### config.mk
export PLATFORM = ihp-sg13g2
export DESIGN_NAME = serial_subtractor
export DESIGN_NICKNAME = d
export VERILOG_FILES = /design/src/rtl/serial_subtractor.sv
export SDC_FILE = /design/constraint.sdc
export NUM_CORES = 1
export LEC_CHECK = 0
export BUFFER_PORTS_ARGS = -buffer_cell sg13g2_buf_2
export CORE_MARGIN = 20
export CORE_UTILIZATION = 55
export CTS_BUF_LIST = sg13g2_buf_2
export DETAILED_ROUTE_END_ITERATION = 8
export PLACE_DENSITY = 0.81
export REMOVE_ABC_BUFFERS = 1
export SLEW_MARGIN = 20
export SYNTH_ARGS = -nofsm -noshare
export SYNTH_HDL_FRONTEND = slang
export SYNTH_SLANG_ARGS = --single-unit
### constraint.sdc
create_clock -name clk -period 1.2 [get_ports clk]
set_clock_uncertainty 0.2 [all_clocks]
set_input_delay 0 -clock clk [delete_from_list [all_inputs] [get_ports clk]]
set_output_delay 0 -clock clk [all_outputs]
set_load 0.1 [all_outputs]
### src/rtl/serial_subtractor.sv
// serial_subtractor
//   Multi-cycle subtractor: Diff = (A - B - Bin) mod 2^WIDTH. DIGIT bits are
//   handled per clock through a registered borrow, so an operation takes
//   N = WIDTH/DIGIT RUN cycles. WIDTH must be a multiple of DIGIT.
//
//   Ports
//     clk     clock, rising edge
//     rst     asynchronous, active-high reset
//     start   request an operation (ignored while busy)
//     A, B    minuend / subtrahend, captured on the accepting edge
//     Bin     borrow-in, captured on the accepting edge
//     busy    high for the N RUN cycles
//     done    one-cycle pulse, Diff/Borrow valid
//     Diff    registered difference, updated only at completion
//     Borrow  registered borrow-out (A < B + Bin, unsigned)
//     Overflow (only with SERIAL_SUBTRACTOR_OVF_EN) signed overflow of the
//              result, registered alongside Diff
//
//   Optional feature macro: SERIAL_SUBTRACTOR_OVF_EN
module serial_subtractor #(
    parameter int WIDTH = 8,
    parameter int DIGIT = 1
) (
    input  logic             clk,
    input  logic             rst,
    input  logic             start,
    input  logic [WIDTH-1:0] A,
    input  logic [WIDTH-1:0] B,
    input  logic             Bin,
    output logic             busy,
    output logic             done,
    output logic [WIDTH-1:0] Diff,
    output logic             Borrow
`ifdef SERIAL_SUBTRACTOR_OVF_EN
    ,
    output logic             Overflow
`endif
);

    localparam int N  = WIDTH / DIGIT;
    localparam int CW = (N > 1) ? $clog2(N) : 1;

    typedef enum logic [1:0] {IDLE, RUN, DONE} state_t;

    state_t           state;
    logic [WIDTH-1:0] a_sh;
    logic [WIDTH-1:0] b_sh;
    logic [WIDTH-1:0] part;
    logic             borrow;
    logic [CW-1:0]    cnt;

    logic [DIGIT:0]   digit_sub;
    logic [WIDTH-1:0] part_next;
    logic             last;

`ifdef SERIAL_SUBTRACTOR_OVF_EN
    logic a_msb;
    logic b_msb;
`endif

    // One digit stage: computed one bit wider, the top bit is the borrow out.
    assign digit_sub = {1'b0, a_sh[DIGIT-1:0]} - {1'b0, b_sh[DIGIT-1:0]}
                     - {{DIGIT{1'b0}}, borrow};

    // New digit enters from the MSB side; after N steps the first digit has
    // walked down to bit 0. Written as a shift so DIGIT == WIDTH also works.
    assign part_next = WIDTH'({digit_sub[DIGIT-1:0], part} >> DIGIT);

    assign last = (cnt == CW'(N - 1));

    always_ff @(posedge clk or posedge rst) begin
        if (rst) begin
            state  <= IDLE;
            busy   <= 1'b0;
            done   <= 1'b0;
            Diff   <= '0;
            Borrow <= 1'b0;
            a_sh   <= '0;
            b_sh   <= '0;
            part   <= '0;
            borrow <= 1'b0;
            cnt    <= '0;
`ifdef SERIAL_SUBTRACTOR_OVF_EN
            a_msb    <= 1'b0;
            b_msb    <= 1'b0;
            Overflow <= 1'b0;
`endif
        end else begin
            case (state)
                // DONE behaves like IDLE for one cycle, which allows a
                // back-to-back start on the done edge.
                IDLE, DONE: begin
                    done <= 1'b0;
                    if (start) begin
                        a_sh   <= A;
                        b_sh   <= B;
                        part   <= '0;
                        borrow <= Bin;
                        cnt    <= '0;
                        busy   <= 1'b1;
                        state  <= RUN;
`ifdef SERIAL_SUBTRACTOR_OVF_EN
                        a_msb  <= A[WIDTH-1];
                        b_msb  <= B[WIDTH-1];
`endif
                    end else begin
                        state <= IDLE;
                    end
                end
                RUN: begin
                    a_sh   <= a_sh >> DIGIT;
                    b_sh   <= b_sh >> DIGIT;
                    part   <= part_next;
                    borrow <= digit_sub[DIGIT];
                    cnt    <= cnt + CW'(1);
                    if (last) begin
                        Diff   <= part_next;
                        Borrow <= digit_sub[DIGIT];
                        busy   <= 1'b0;
                        done   <= 1'b1;
                        state  <= DONE;
`ifdef SERIAL_SUBTRACTOR_OVF_EN
                        Overflow <= (a_msb != b_msb) && (part_next[WIDTH-1] != a_msb);
`endif
                    end
                end
                default: state <= IDLE;
            endcase
        end
    end

endmodule

### ihp-sg13g2_excerpts/config.mk
# Some lines of ihp-sg13g2/config.mk
# A value set with ?= is a default, which the design's own settings replace.
export DONT_USE_CELLS += \
sg13g2_lgcp_1 \
sg13g2_sighold \
sg13g2_slgcp_1 \
sg13g2_dfrbp_2
export IO_PLACER_V ?= Metal2
export IO_PLACER_H ?= Metal3
export MIN_ROUTING_LAYER    ?= Metal2
export MAX_ROUTING_LAYER    ?= Metal5
### ihp-sg13g2_excerpts/tech.lef
# Some lines of ihp-sg13g2/lef/sg13g2_tech.lef
LAYER Metal2
  TYPE ROUTING ;
  DIRECTION VERTICAL ;
  PITCH 0.48 ;
  WIDTH 0.20 ;
END Metal2
LAYER Metal3
  TYPE ROUTING ;
  DIRECTION HORIZONTAL ;
  PITCH 0.42 ;
  WIDTH 0.20 ;
END Metal3
LAYER Metal4
  TYPE ROUTING ;
  DIRECTION VERTICAL ;
  PITCH 0.48 ;
  WIDTH 0.20 ;
END Metal4
LAYER Metal5
  TYPE ROUTING ;
  DIRECTION HORIZONTAL ;
  PITCH 0.42 ;
  WIDTH 0.20 ;
END Metal5
# Some lines of ihp-sg13g2/lef/sg13g2_stdcell.lef
SITE CoreSite
  CLASS CORE ;
  SIZE 0.48 BY 3.78 ;
END CoreSite
### ihp-sg13g2_excerpts/setRC.tcl
# Some lines of ihp-sg13g2/setRC.tcl
# kohm/um and pF/um, for estimates until the routed wires are extracted.
set_layer_rc -layer Metal2 -resistance 2.53519E-03 -capacitance 1.69121E-04
set_layer_rc -layer Metal3 -resistance 1.54329E-03 -capacitance 1.82832E-04
set_layer_rc -layer Metal4 -resistance 6.31424E-04 -capacitance 1.66454E-04
set_layer_rc -layer Metal5 -resistance 6.84051E-04 -capacitance 8.57431E-05
set_wire_rc -signal -resistance 2.07259E-03 -capacitance 1.73072E-04
set_wire_rc -clock -resistance 2.48603E-03 -capacitance 1.44812E-04
### ihp-sg13g2_excerpts/cells.lib
/* An excerpt, not the whole library; the values are those that the flow read. Cells: for some kinds
   of gate, the type with the most instances after synthesis of the first run. Some cells of the
   worst setup path after synthesis of the first run are included. Delay tables are given for some
   arcs of that path, cut to the rows and columns near its slews and loads. Where several tables fit
   an arc's edges, the slowest sets its delay; tables that set no delay on this path are left out.
   Further tables are examples, with their first few index points only. Everything else is left out.
   */
/* ihp-sg13g2/lib/sg13g2_stdcell_typ_1p20V_25C.lib */
library (sg13g2_stdcell_typ_1p20V_25C) {
  delay_model : table_lookup;
  capacitive_load_unit (1,pf);
  leakage_power_unit : "1pW";
  time_unit : "1ns";
  voltage_unit : "1V";
  nom_temperature : 25;
  nom_voltage : 1.2;
  operating_conditions (sg13g2_stdcell_typ_1p20V_25C) {
    process : 1;
    temperature : 25;
    voltage : 1.2;
  }
  power_lut_template (POWER_7x7ds1) {
    variable_1 : input_transition_time;
    variable_2 : total_output_net_capacitance;
  }
  lu_table_template (TIMING_DELAY_7x7ds1) {
    variable_1 : input_net_transition;
    variable_2 : total_output_net_capacitance;
  }
  power_lut_template (passive_POWER_7x1ds1) {
    variable_1 : input_transition_time;
  }
  cell (sg13g2_a22oi_1) {
    area : 10.8486;
    cell_leakage_power : 138.865;
    pin (Y) {
      direction : "output";
      function : "!((A1*A2)+(B1*B2))";
    }
    pin (A1) {
      direction : "input";
      capacitance : 0.00310361;
    }
    pin (A2) {
      direction : "input";
      capacitance : 0.00309569;
    }
    pin (B1) {
      direction : "input";
      capacitance : 0.00303787;
    }
    pin (B2) {
      direction : "input";
      capacitance : 0.00301539;
    }
  }
  cell (sg13g2_dfrbpq_1) {
    area : 48.9888;
    cell_leakage_power : 510.516;
    pin (Q) {
      direction : "output";
      function : "IQ";
    }
    pin (CLK) {
      direction : "input";
      capacitance : 0.00276968;
      internal_power () {
        rise_power (passive_POWER_7x1ds1) {
          index_1 ("0.0186, 0.0966, 0.174");
          values ( \
            "0.0110468, 0.0106605, 0.0106869" \
          );
        }
      }
    }
    pin (D) {
      direction : "input";
      capacitance : 0.00141962;
    }
    pin (RESET_B) {
      direction : "input";
      capacitance : 0.00508666;
    }
    ff (IQ,IQN) {
      clear : "RESET_B'";
      clocked_on : "CLK";
      next_state : "D";
    }
  }
  cell (sg13g2_inv_1) {
    area : 5.4432;
    cell_leakage_power : 63.0032;
    pin (Y) {
      direction : "output";
      function : "!(A)";
    }
    pin (A) {
      direction : "input";
      capacitance : 0.00286745;
    }
  }
  cell (sg13g2_inv_4) {
    area : 10.8864;
    pin (Y) {
      direction : "output";
      function : "!(A)";
      timing () {
        related_pin : "A";
        timing_sense : negative_unate;
        timing_type : combinational;
        cell_rise (TIMING_DELAY_7x7ds1) {
          index_1 ("0.0186, 0.0966, 0.174");
          index_2 ("0.001, 0.0936");
          values ( \
            "0.01671, 0.0844096", \
            "0.031066, 0.126824", \
            "0.0379709, 0.16034" \
          );
        }
      }
    }
    pin (A) {
      direction : "input";
      capacitance : 0.0112211;
    }
  }
  cell (sg13g2_mux2_1) {
    area : 18.144;
    cell_leakage_power : 246.339;
    pin (X) {
      direction : "output";
      function : "(!S*A0)+(S*A1)";
      timing () {
        related_pin : "S";
        timing_sense : negative_unate;
        timing_type : combinational;
        when : "(A0 * !A1)";
        cell_fall (TIMING_DELAY_7x7ds1) {
          index_1 ("0.0186, 0.0966, 0.174");
          index_2 ("0.001, 0.0234");
          values ( \
            "0.138607, 0.204684", \
            "0.171992, 0.237997", \
            "0.193266, 0.259153" \
          );
        }
      }
      internal_power () {
        related_pin : "S";
        rise_power (POWER_7x7ds1) {
          index_1 ("0.0186, 0.0966, 0.174");
          index_2 ("0.001, 0.0234, 0.039");
          values ( \
            "0.00907677, 0.00945737, 0.00948487", \
            "0.00898543, 0.00934673, 0.00940513", \
            "0.00895423, 0.00924473, 0.00930633" \
          );
        }
      }
    }
    pin (A0) {
      direction : "input";
      capacitance : 0.00278055;
    }
    pin (A1) {
      direction : "input";
      capacitance : 0.00288461;
    }
    pin (S) {
      direction : "input";
      capacitance : 0.00505031;
    }
  }
  cell (sg13g2_nand2_2) {
    area : 10.8864;
    pin (Y) {
      direction : "output";
      function : "!(A*B)";
      timing () {
        related_pin : "A";
        timing_sense : negative_unate;
        timing_type : combinational;
        cell_fall (TIMING_DELAY_7x7ds1) {
          index_1 ("0.0186, 0.0966");
          index_2 ("0.001, 0.0468, 0.078");
          values ( \
            "0.027759, 0.128487, 0.194985", \
            "0.0486642, 0.169885, 0.237191" \
          );
        }
      }
    }
    pin (A) {
      direction : "input";
      capacitance : 0.00559162;
    }
    pin (B) {
      direction : "input";
      capacitance : 0.00571313;
    }
  }
  cell (sg13g2_nor2b_2) {
    area : 12.7008;
    pin (Y) {
      direction : "output";
      function : "!(A+!B_N)";
      timing () {
        related_pin : "B_N";
        timing_sense : positive_unate;
        timing_type : combinational;
        cell_rise (TIMING_DELAY_7x7ds1) {
          index_1 ("0.0186, 0.0966");
          index_2 ("0.001, 0.0468");
          values ( \
            "0.0785573, 0.213982", \
            "0.116584, 0.252127" \
          );
        }
      }
    }
    pin (A) {
      direction : "input";
      capacitance : 0.00567165;
    }
    pin (B_N) {
      direction : "input";
      capacitance : 0.00268047;
    }
  }
}
Yosys cells after proc, flatten, opt, wreduce, memory -nomap -nowiden
Index checks and enable logic that the tools add are counted.

$add $sub $neg: 3. Muxes and demuxes: 18. Reduce and logical (&&, ||, !) cells: 7. Equal/unequal tests: 5.

Operators with widths (number): $pmux W8 S2 (3); $mux W8 (3); $pmux W1 S2 (3); $pmux W3 S2 (1); $reduce_and A2 Y1 (3); $mux W1 (5); $ne A2 B2 Y1 const B (2); $pmux W2 S2 (1); $add A3 B1 Y3 const B (1); $eq A3 B3 Y1 const B (1); $mux W3 (1); $reduce_and A3 Y1 (1); $eq A2 B1 Y1 const B (1); $eq A2 B2 Y1 const B (1); $logic_not A2 Y1 (1); $mux W2 (1); $reduce_bool A2 Y1 (1); $reduce_or A2 Y1 (1); $sub A1 B1 Y2 (1); $sub A2 B1 Y2 (1).

Word-level logic and storage cells: 43. Output and inout bits: 11. Input bits: 20. Register bits after elaboration: 41.

Logic depth before layout (Yosys ltp)
Gate-level depths: netlist of the first run.

Depth after elaboration: 4. Gate-level depth with buffers: 5. Gate-level depth less buffers: 4.

Least setup slack after synthesis of the first run
OpenSTA, ideal clock, no wires.

Path type: flip-flop to flip-flop. Start: register state[0]. End: register Diff[0]. Library setup time: 0.126 ns. Slack: 0.168 ns. Stages on the path, launching flop included: 5. Arrival: 0.706 ns. Cell sequence: dfrbpq_1 nor2b_2 nand2_2 inv_4 mux2_1.

Longest elaborated chain between the ends: 2.

RTL lines: start: declaration (line 45) `state_t state;`; start signal: assignment (line 73) `state <= IDLE;`; start signal: assignment (line 101) `state <= RUN;`; start signal: assignment (line 107) `state <= IDLE;`; $eq A2 B1 Y1 (line 89) `case (state)`; $reduce_and A2 Y1 (no source line); end signal: assignment (line 117) `Diff <= part_next;`; end: declaration (line 32) `output logic [WIDTH-1:0] Diff,`.

Every way passes these cells. A chain may end at the register's enable or synchronous reset.

Worst setup path after layout of the first run
Start: input port start. End: register a_sh[4].

Longest elaborated chain between the ends: 2.

RTL lines: start: declaration (line 26) `input logic start,`; $ne A2 B2 Y1 (no source line); $reduce_and A2 Y1 (no source line); end signal: assignment (line 111) `a_sh <= a_sh >> DIGIT;`; end: declaration (line 46) `logic [WIDTH-1:0] a_sh;`.

Every way passes these cells.

Use of the excerpt's cells after synthesis of the first run
Instances and area: dfrbpq_1 (number 40, total area 1959.6 um^2); mux2_1 (number 33, total area 598.8 um^2); a22oi_1 (number 9, total area 97.6 um^2); inv_1 (number 9, total area 49.0 um^2); nor2b_2 (number 2, total area 25.4 um^2); inv_4 (number 1, total area 10.9 um^2); nand2_2 (number 1, total area 10.9 um^2); other types (15) (number 37, total area 395.5 um^2); all cells (number 132, total area 3147.6 um^2).

Cell delays on the worst setup path before layout of the first run
OpenSTA, ideal clock, no wires.

Path type: flip-flop to flip-flop. Launch clock arrival: 0.0000 ns.

Arcs: dfrbpq_1 (timing arc CLK->Q, edges rise->rise, input slew 0.0000 ns, output load 0.0144 pF, arc delay 0.1863 ns, arrival at the output 0.1863 ns); nor2b_2 (timing arc B_N->Y, edges rise->rise, input slew 0.0686 ns, output load 0.0174 pF, arc delay 0.1515 ns, arrival at the output 0.3378 ns); nand2_2 (timing arc A->Y, edges rise->fall, input slew 0.0906 ns, output load 0.0411 pF, arc delay 0.1517 ns, arrival at the output 0.4895 ns); inv_4 (timing arc A->Y, edges fall->rise, input slew 0.1361 ns, output load 0.0245 pF, arc delay 0.0623 ns, arrival at the output 0.5519 ns); mux2_1 (timing arc S->X, edges rise->fall, input slew 0.0514 ns, output load 0.0014 pF, arc delay 0.1539 ns, arrival at the output 0.7058 ns).

Arrival: 0.7058 ns. Data required time: 0.8740 ns. Slack: 0.1682 ns.

==> results of run 1 <==
-- area by class of cell --
class	instances	area share
Clock buffer	9	0.0210
Inverter	10	0.0154
Multi-Input combinational cell	76	0.264
Sequential cell	40	0.505
Timing Repair Buffer	68	0.194
-- power groups by stage --
| stage | Clock (mW) | Sequential, mW | Combinational [mW] |
|---|---|---|---|
| 6_report | 0.411 | 2.77 | 1.69 |
| 3_5_place_dp | 0 | 2.80 | 1.65 |
| 5_1_grt | 0.473 | 2.81 | 1.81 |
| 4_1_cts | 0.418 | 2.77 | 1.70 |
| 2_1_floorplan | 0 | 3.26 | 0.789 |
| 3_3_place_gp | 0 | 2.78 | 1.61 |
-- state kept, by name, summed over array words and instances (netlist names) --
register and flops:
done 1, state 2, borrow 1, cnt 3, busy 1, b_sh 8
Diff 8, Borrow 1, part 7, a_sh 8
-- tightest hold or removal path, cell delays in order (launching register included) --
cell and delay, ps:
dfrbpq_1 190, nand2_1 40, o21ai_1 40
-- metrics by stage --
step / power, mW / utilization
2_1_floorplan: 4.05 / -
3_3_place_gp: 4.39 / 0.643
3_5_place_dp: 4.45 / 0.643
4_1_cts: 4.89 / 0.715
5_1_grt: 5.10 / 0.717
6_report: 4.87 / 0.717
-- repair_timing --
item,CTS,global route
hold buffers,19,0
setup buffers,0,1
gates resized for setup,0,1
endpoints found under the hold margin,24,0
endpoints found under the setup margin,0,3
-- synthesized netlist by cell type, drive strengths merged --
cell type,instances,share of area
nor2b,3,0.011
a21o,3,0.012
dfrbpq,40,0.62
mux2,33,0.19
inv,10,0.019
xnor2,1,0.0046
nand3,1,0.0029
nor2,6,0.014
a22oi,9,0.031
nand2,6,0.015
a21oi,2,0.0058
o21ai,7,0.020
or2,1,0.0029
nand2b,1,0.0029
and3,1,0.0040
buf,6,0.033
xor2,2,0.0092
-- per-layer routing --
metal / wire [um] / GRT usage
Metal3: 2030 / 0.0776
Metal2: 2970 / 0.156
Metal5: 0 / 0
Metal4: 52 / 0
-- path summary, 6_finish.rpt --
path / startpoint / endpoint / slack (ps)
worst max-delay path: start / a_sh[4]$_DFFE_PP0P_ / 60
worst min-delay path: Borrow$_DFFE_PP0P_ / Borrow$_DFFE_PP0P_ / 90
worst max register to register: state[0]$_DFFE_PP0P_ / a_sh[4]$_DFFE_PP0P_ / 80
worst min register to register: Borrow$_DFFE_PP0P_ / Borrow$_DFFE_PP0P_ / 90
max in group asynchronous: rst / Diff[6]$_DFFE_PP0P_ / 210
min in group asynchronous: rst / b_sh[5]$_DFFE_PP0P_ / 290
-- logic make-up after synthesis --
logic type | count (synthesis)
flip-flops | 40
multiplexers | 33
AO/OA/AOI/OAI | 21
AND/OR/NAND/NOR | 19
buffers and inverters | 16
XOR/XNOR | 3
==> reports/results.tsv, run 1 <==
stage	metric	value	unit
status	status	complete, no violations	
synth	main combinational cell family by area after synthesis	multiplexers	
routing	wire per inst	24.9	um
setup_path	cell at the slowest stage of the critical path	dlygate4sd3_1	
synth	xor/xnor cell area share of the yosys netlist	0.0138	
power	switching share of power	0.302	
layout	footprint of the multi-input gates	1030	um2
synth	post-synthesis cell count	132	
floorplanning	initial core utilization	0.582	
timing	RSZ-0062 raised after global routing	no	
setup_path	Arr. time, crit path	1060	ps
global_route	pin count of the biggest net entering global routing	9	
global_route	Overflow after GRT	0	
layout	Reg area	1960	um2
setup_path	CP Depth	6	
worst_hold_path	worst min path class	flip-flop to flip-flop	
layout	Fillers	226	
floorplanning	area of the core	5410	um2
setup_path	worst path bufs/invs	3	
floorplanning	tap cells	0	
floorplanning	Die Ht	116	um
global_route	first-pass GRT wire length	8240	um
power	PwrDens	1260	nW/um2
clocking	root cell of the clock tree	buf_2	
layout	number of nets in the layout	225	
timing	Max Slew Vio Count	0	
power	worst vdd ir	9090	uV
power	combinational share of power	0.347	
synth	Yosys Warn Count	1	
setup_path	Cell Chain, Critical Path	dlygate4sd3_1, buf_2, nor2b_2, buf_1, mux2_1, mux2_1	
synth	Simple-Gate Fraction of Synth Area	0.0525	
timing	fin crit period	1140	ps
layout	most frequent cells in the layout	buf_2 (44), dfrbpq_1 (40), mux2_1 (33), dlygate4sd3_1 (19), buf_1 (12)	
job	Max Cap Viol	0	
power	P_sw	1.47	mW
clocking	Clock Tree Buf Depth	2	
routing	DRC Markers	0	
synth	Syn Area/Cell	23.8	um2
worst_hold_path	Hold Path Depth	2	
timing	final hold vios	0	
timing	Tcrit/Tclk final	0.948	
routing	Routed Antenna Nets	0	
floorplanning	die width	116	um
synth	Seq cells post-synth	40	
synth	sequential share of the synthesized area	0.623	
timing	final setup vio count	0	
placement	number of port buffers	30	
routing	DR vias	1167	
routing	final WL	5050	um
placement	pre-CTS setup slack	61.9	ps
routing	Vias/cell	5.75	
placement	Placed Cells	174	
clocking	TritonCTS clock tree	done	
setup_path	crit-path most repeated cell	mux2_1	
timing	setup TNS	0	ps
layout	commonest non-fill, non-tap cell in the layout	buf_2	
clocking	Worst-path clk slew	60	ps
timing	Setup WS post-layout	63.0	ps
clocking	CTS HTree Levels	3	
global_route	Total Routing Usage GR	0.0558	
setup_path	Req. time, crit path	1120	ps
placement	Final GP Congestion	0.501	
synth	Compound-Gate Fraction of Synth Area	0.0691	
power	clock power share	0.084	
setup_path	Critical Path Sink Type	flip-flop	
clocking	Sink Count	40	
timing	max-fanout violation count	0	
timing	worst hold slack	86.7	ps
routing	1st-pass router iterations	4	
layout	layout cell share with drive strength beyond 1	0.246	
floorplanning	die area	13400	um2
layout	Syn-to-layout area delta	23.2	%
setup_path	delay-heaviest family, CP	buffers and inverters	
synth	Mapped Area	3150	um2
setup_path	Worst Setup Start Kind	primary input	
setup_path	CP peak stage delay	350	ps
global_route	vias in the first global route	1288	
routing	Detailed Route Iter0 Violations	73	
placement	DP Area	3480	um2
floorplanning	I/O pins	31	
setup_path	WS Path Type	primary input to flip-flop	
clocking	cts bufs inserted	9	
power	sequential group share of total power	0.568	
synth	distinct cell type count after synthesis	22	
floorplanning	# rows	19	
layout	post-route design area	3880	um2
global_route	antenna violations before repair	0	
placement	Post-DP HPWL	3760	um
timing	headroom to the max-slew limit	0.912	
power	Int Pwr	3.40	mW
power	Leak	126	nW
layout	antenna cells	0	
synth	multiplexer area fraction after synthesis	0.190	
setup_path	cells on worst reg2reg path	4	
timing	Worst-Margin Slew	220	ps
layout	non-filler cells, final	203	
timing	FMAX	880	MHz
setup_path	Max FO, Critical Path	5	
clocking	Clock Latency Late Sink	240	ps
Power figures use the tool's default switching activity.
==> inputs of run 2 (changes only) <==
--- a/config.mk
+++ b/config.mk
@@ -10,7 +10,7 @@
 export CORE_UTILIZATION = 55
 export CTS_BUF_LIST = sg13g2_buf_2
 export DETAILED_ROUTE_END_ITERATION = 8
-export PLACE_DENSITY = 0.81
+export PLACE_DENSITY = 0.83
 export REMOVE_ABC_BUFFERS = 1
 export SLEW_MARGIN = 20
 export SYNTH_ARGS = -nofsm -noshare
==> run 2 against run 1 <==
Cell area fell by 1.3%. Worst setup slack gained 12 ps. Global-route usage is 0.19 points higher. Combinational power hardly changed. Critical endpoint is now Diff[7]$_DFFE_PP0P_.
==> reports/results.tsv, run 2 (synthesis results as in run 1) <==
stage	metric	value	unit	change
setup_path	Cell Chain, Critical Path	nor2b_2, nand2_2, buf_1, o21ai_1		
job	Max Cap Viol	0		unchanged
placement	number of port buffers	30		unchanged
setup_path	delay-heaviest family, CP	simple AND/OR/NAND/NOR gates		
timing	Worst-Margin Slew	232	ps	+11.9 ps
setup_path	Arr. time, crit path	1020	ps	-40 ps
global_route	grt Metal3 use	0.0703		-0.00732
global_route	grt Metal2 use	0.175		+0.0187
floorplanning	I/O pins	31		unchanged
clocking	Clock Latency Late Sink	230	ps	about the same
placement	Post-DP HPWL	3870	um	+2.9%
worst_hold_path	hold endpoint	Borrow$_DFFE_PP0P_		
timing	Max Slew Vio Count	0		unchanged
layout	Largest regs	Diff x8, a_sh x8, b_sh x8		
clocking	Post-CTS Hold Buffers	19		unchanged
global_route	antenna violations before repair	0		unchanged
worst_hold_path	min-delay src	Borrow$_DFFE_PP0P_		
global_route	first-pass GRT wire length	8490	um	+3.0%
setup_path	Req. time, crit path	1090	ps	-30 ps
layout	layout cell share with drive strength beyond 1	0.230		-0.0163
floorplanning	Die Ht	116	um	unchanged
layout	most frequent cells in the layout	buf_2 (42), dfrbpq_1 (40), mux2_1 (33), dlygate4sd3_1 (19), buf_1 (13)		
clocking	Clock Tree Buf Depth	2		unchanged
timing	final hold vios	0		unchanged
clocking	post-cts resize count	0		unchanged
routing	1st-pass router iterations	4		unchanged
power	PwrDens	1280	nW/um2	+1.8%
setup_path	FF-to-FF End	Diff[7]$_DFFE_PP0P_		
routing	final WL	5400	um	+6.9%
global_route	pin count of the biggest net entering global routing	9		unchanged
routing	Vias/cell	6.01		+4.5%
global_route	GRT Max-Usage Layer	Metal2		
timing	headroom to the max-slew limit	0.908		-0.00475
clocking	TritonCTS clock tree	done		
layout	Syn-to-layout area delta	21.7	%	
worst_hold_path	Hold Path Depth	2		unchanged
clocking	CTS HTree Levels	3		unchanged
routing	DRC Markers	0		unchanged
timing	final setup vio count	0		unchanged
setup_path	worst path bufs/invs	1		-2
setup_path	Max FO, Critical Path	6		+1
setup_path	WS Path Type	flip-flop to flip-flop		
global_route	vias in the first global route	1268		-1.6%
worst_hold_path	worst min path class	flip-flop to flip-flop		
layout	Fillers	218		-3.5%
setup_path	Critical Path Sink Type	flip-flop		
timing	Tcrit/Tclk final	0.938		-0.00960
routing	DR vias	1201		+2.9%
placement	Final GP Congestion	0.505		+0.68%
floorplanning	area of the core	5410	um2	unchanged
clocking	Worst-path clk slew	60	ps	about the same
setup_path	Worst Setup Start Kind	flip-flop		
routing	wire per inst	27.0	um	+8.5%
setup_path	cells on worst reg2reg path	4		unchanged
timing	fin crit period	1130	ps	-11.5 ps
floorplanning	# rows	19		unchanged
routing	Detailed Route Iter0 Violations	42		-42%
setup_path	r2r setup slk	70	ps	about the same
layout	Util after Layout	0.708		-0.00905
setup_path	cell at the slowest stage of the critical path	dfrbpq_1		
timing	max-fanout violation count	0		unchanged
layout	antenna cells	0		unchanged
timing	RSZ-0062 raised after global routing	no		
power	worst vdd ir	9440	uV	+3.8%
clocking	Sink Count	40		unchanged
timing	FMAX	889	MHz	+1.0%
setup_path	CP peak stage delay	230	ps	-120 ps
clocking	Post-CTS Setup Bufs	0		unchanged
floorplanning	die area	13400	um2	unchanged
floorplanning	tap cells	0		unchanged
global_route	Overflow after GRT	0		unchanged
global_route	GR Layer Usage Metal4	0		unchanged
power	Leak	131	nW	+3.7%
layout	commonest non-fill, non-tap cell in the layout	buf_2		
status	status	complete, no violations		
clocking	root cell of the clock tree	buf_2		
floorplanning	die width	116	um	unchanged
global_route	Total Routing Usage GR	0.0577		+0.00188
routing	Routed Antenna Nets	0		unchanged
timing	worst hold slack	86.9	ps	+0.167 ps
floorplanning	initial core utilization	0.582		unchanged
clocking	cts bufs inserted	9		unchanged
layout	number of nets in the layout	222		-1.3%
power	Power, Total	4.90	mW	+0.47%
setup_path	Critical R2R Launch	state[0]$_DFFE_PP0P_		
run 2: cell types whose count changed in the layout (fill, tap and decap cells not counted), sizes merged:
| cell | delta |
|---|---|
| buf | -3 |
run 2: layer usage:
metal   routed length (um)  up-vias
Metal3                1970       17
Metal5                   0        -
Metal4                  83        0
Metal2                3340      558
Metal1                   -      626
run 2: per-stage QoR:
step | TNS (ps) | area, um2 | instances | setup slack, ps
2_1_floorplan | -530 | 3040 | 126 | -73.2
3_3_place_gp | 0 | 3440 | 172 | 152
3_5_place_dp | 0 | 3440 | 172 | 118
4_1_cts | 0 | 3830 | 200 | 83.9
5_1_grt | 0 | 3830 | 200 | 22.8
6_report | 0 | 3830 | 200 | 74.5
run 2: layout make-up:
type                    count  area, um2  area share
flip-flops and latches     40       1960       0.512
inverters                  10       59.9      0.0156
clock buffers               9       81.6      0.0213
multi-input cells          76       1030       0.268
repair buffers             65        704       0.184
run 2: how the worst max path moves through the flow:
stage                               startpoint                   to  slack, ps  cells after the start
final                     state[0]$_DFFE_PP0P_  Diff[7]$_DFFE_PP0P_         70                      4
after global routing      state[0]$_DFFE_PP0P_  Diff[7]$_DFFE_PP0P_         20                      4
after CTS                 state[0]$_DFFE_PP0P_  Diff[7]$_DFFE_PP0P_         80                      4
after detailed placement  state[0]$_DFFE_PP0P_  part[2]$_DFFE_PP0P_        120                      5
after global placement    state[0]$_DFFE_PP0P_  b_sh[4]$_DFFE_PP0P_        150                      4
after floorplan           state[0]$_DFFE_PP0P_   borrow$_DFFE_PP0P_        -70                      4
run 2: worst register-to-register path, stage by stage (launching register included):
cell and delay, ps:
dfrbpq_1 230, nor2b_2 160, nand2_2 150, buf_1 140, o21ai_1 110
run 2: power breakdown:
group / total, mW / switching (mW) / internal [mW]
Clock: 0.419 / 0.270 / 0.148
Combinational: 1.70 / 1.01 / 0.686
Sequential: 2.78 / 0.227 / 2.55
Total: 4.90 / 1.51 / 3.39
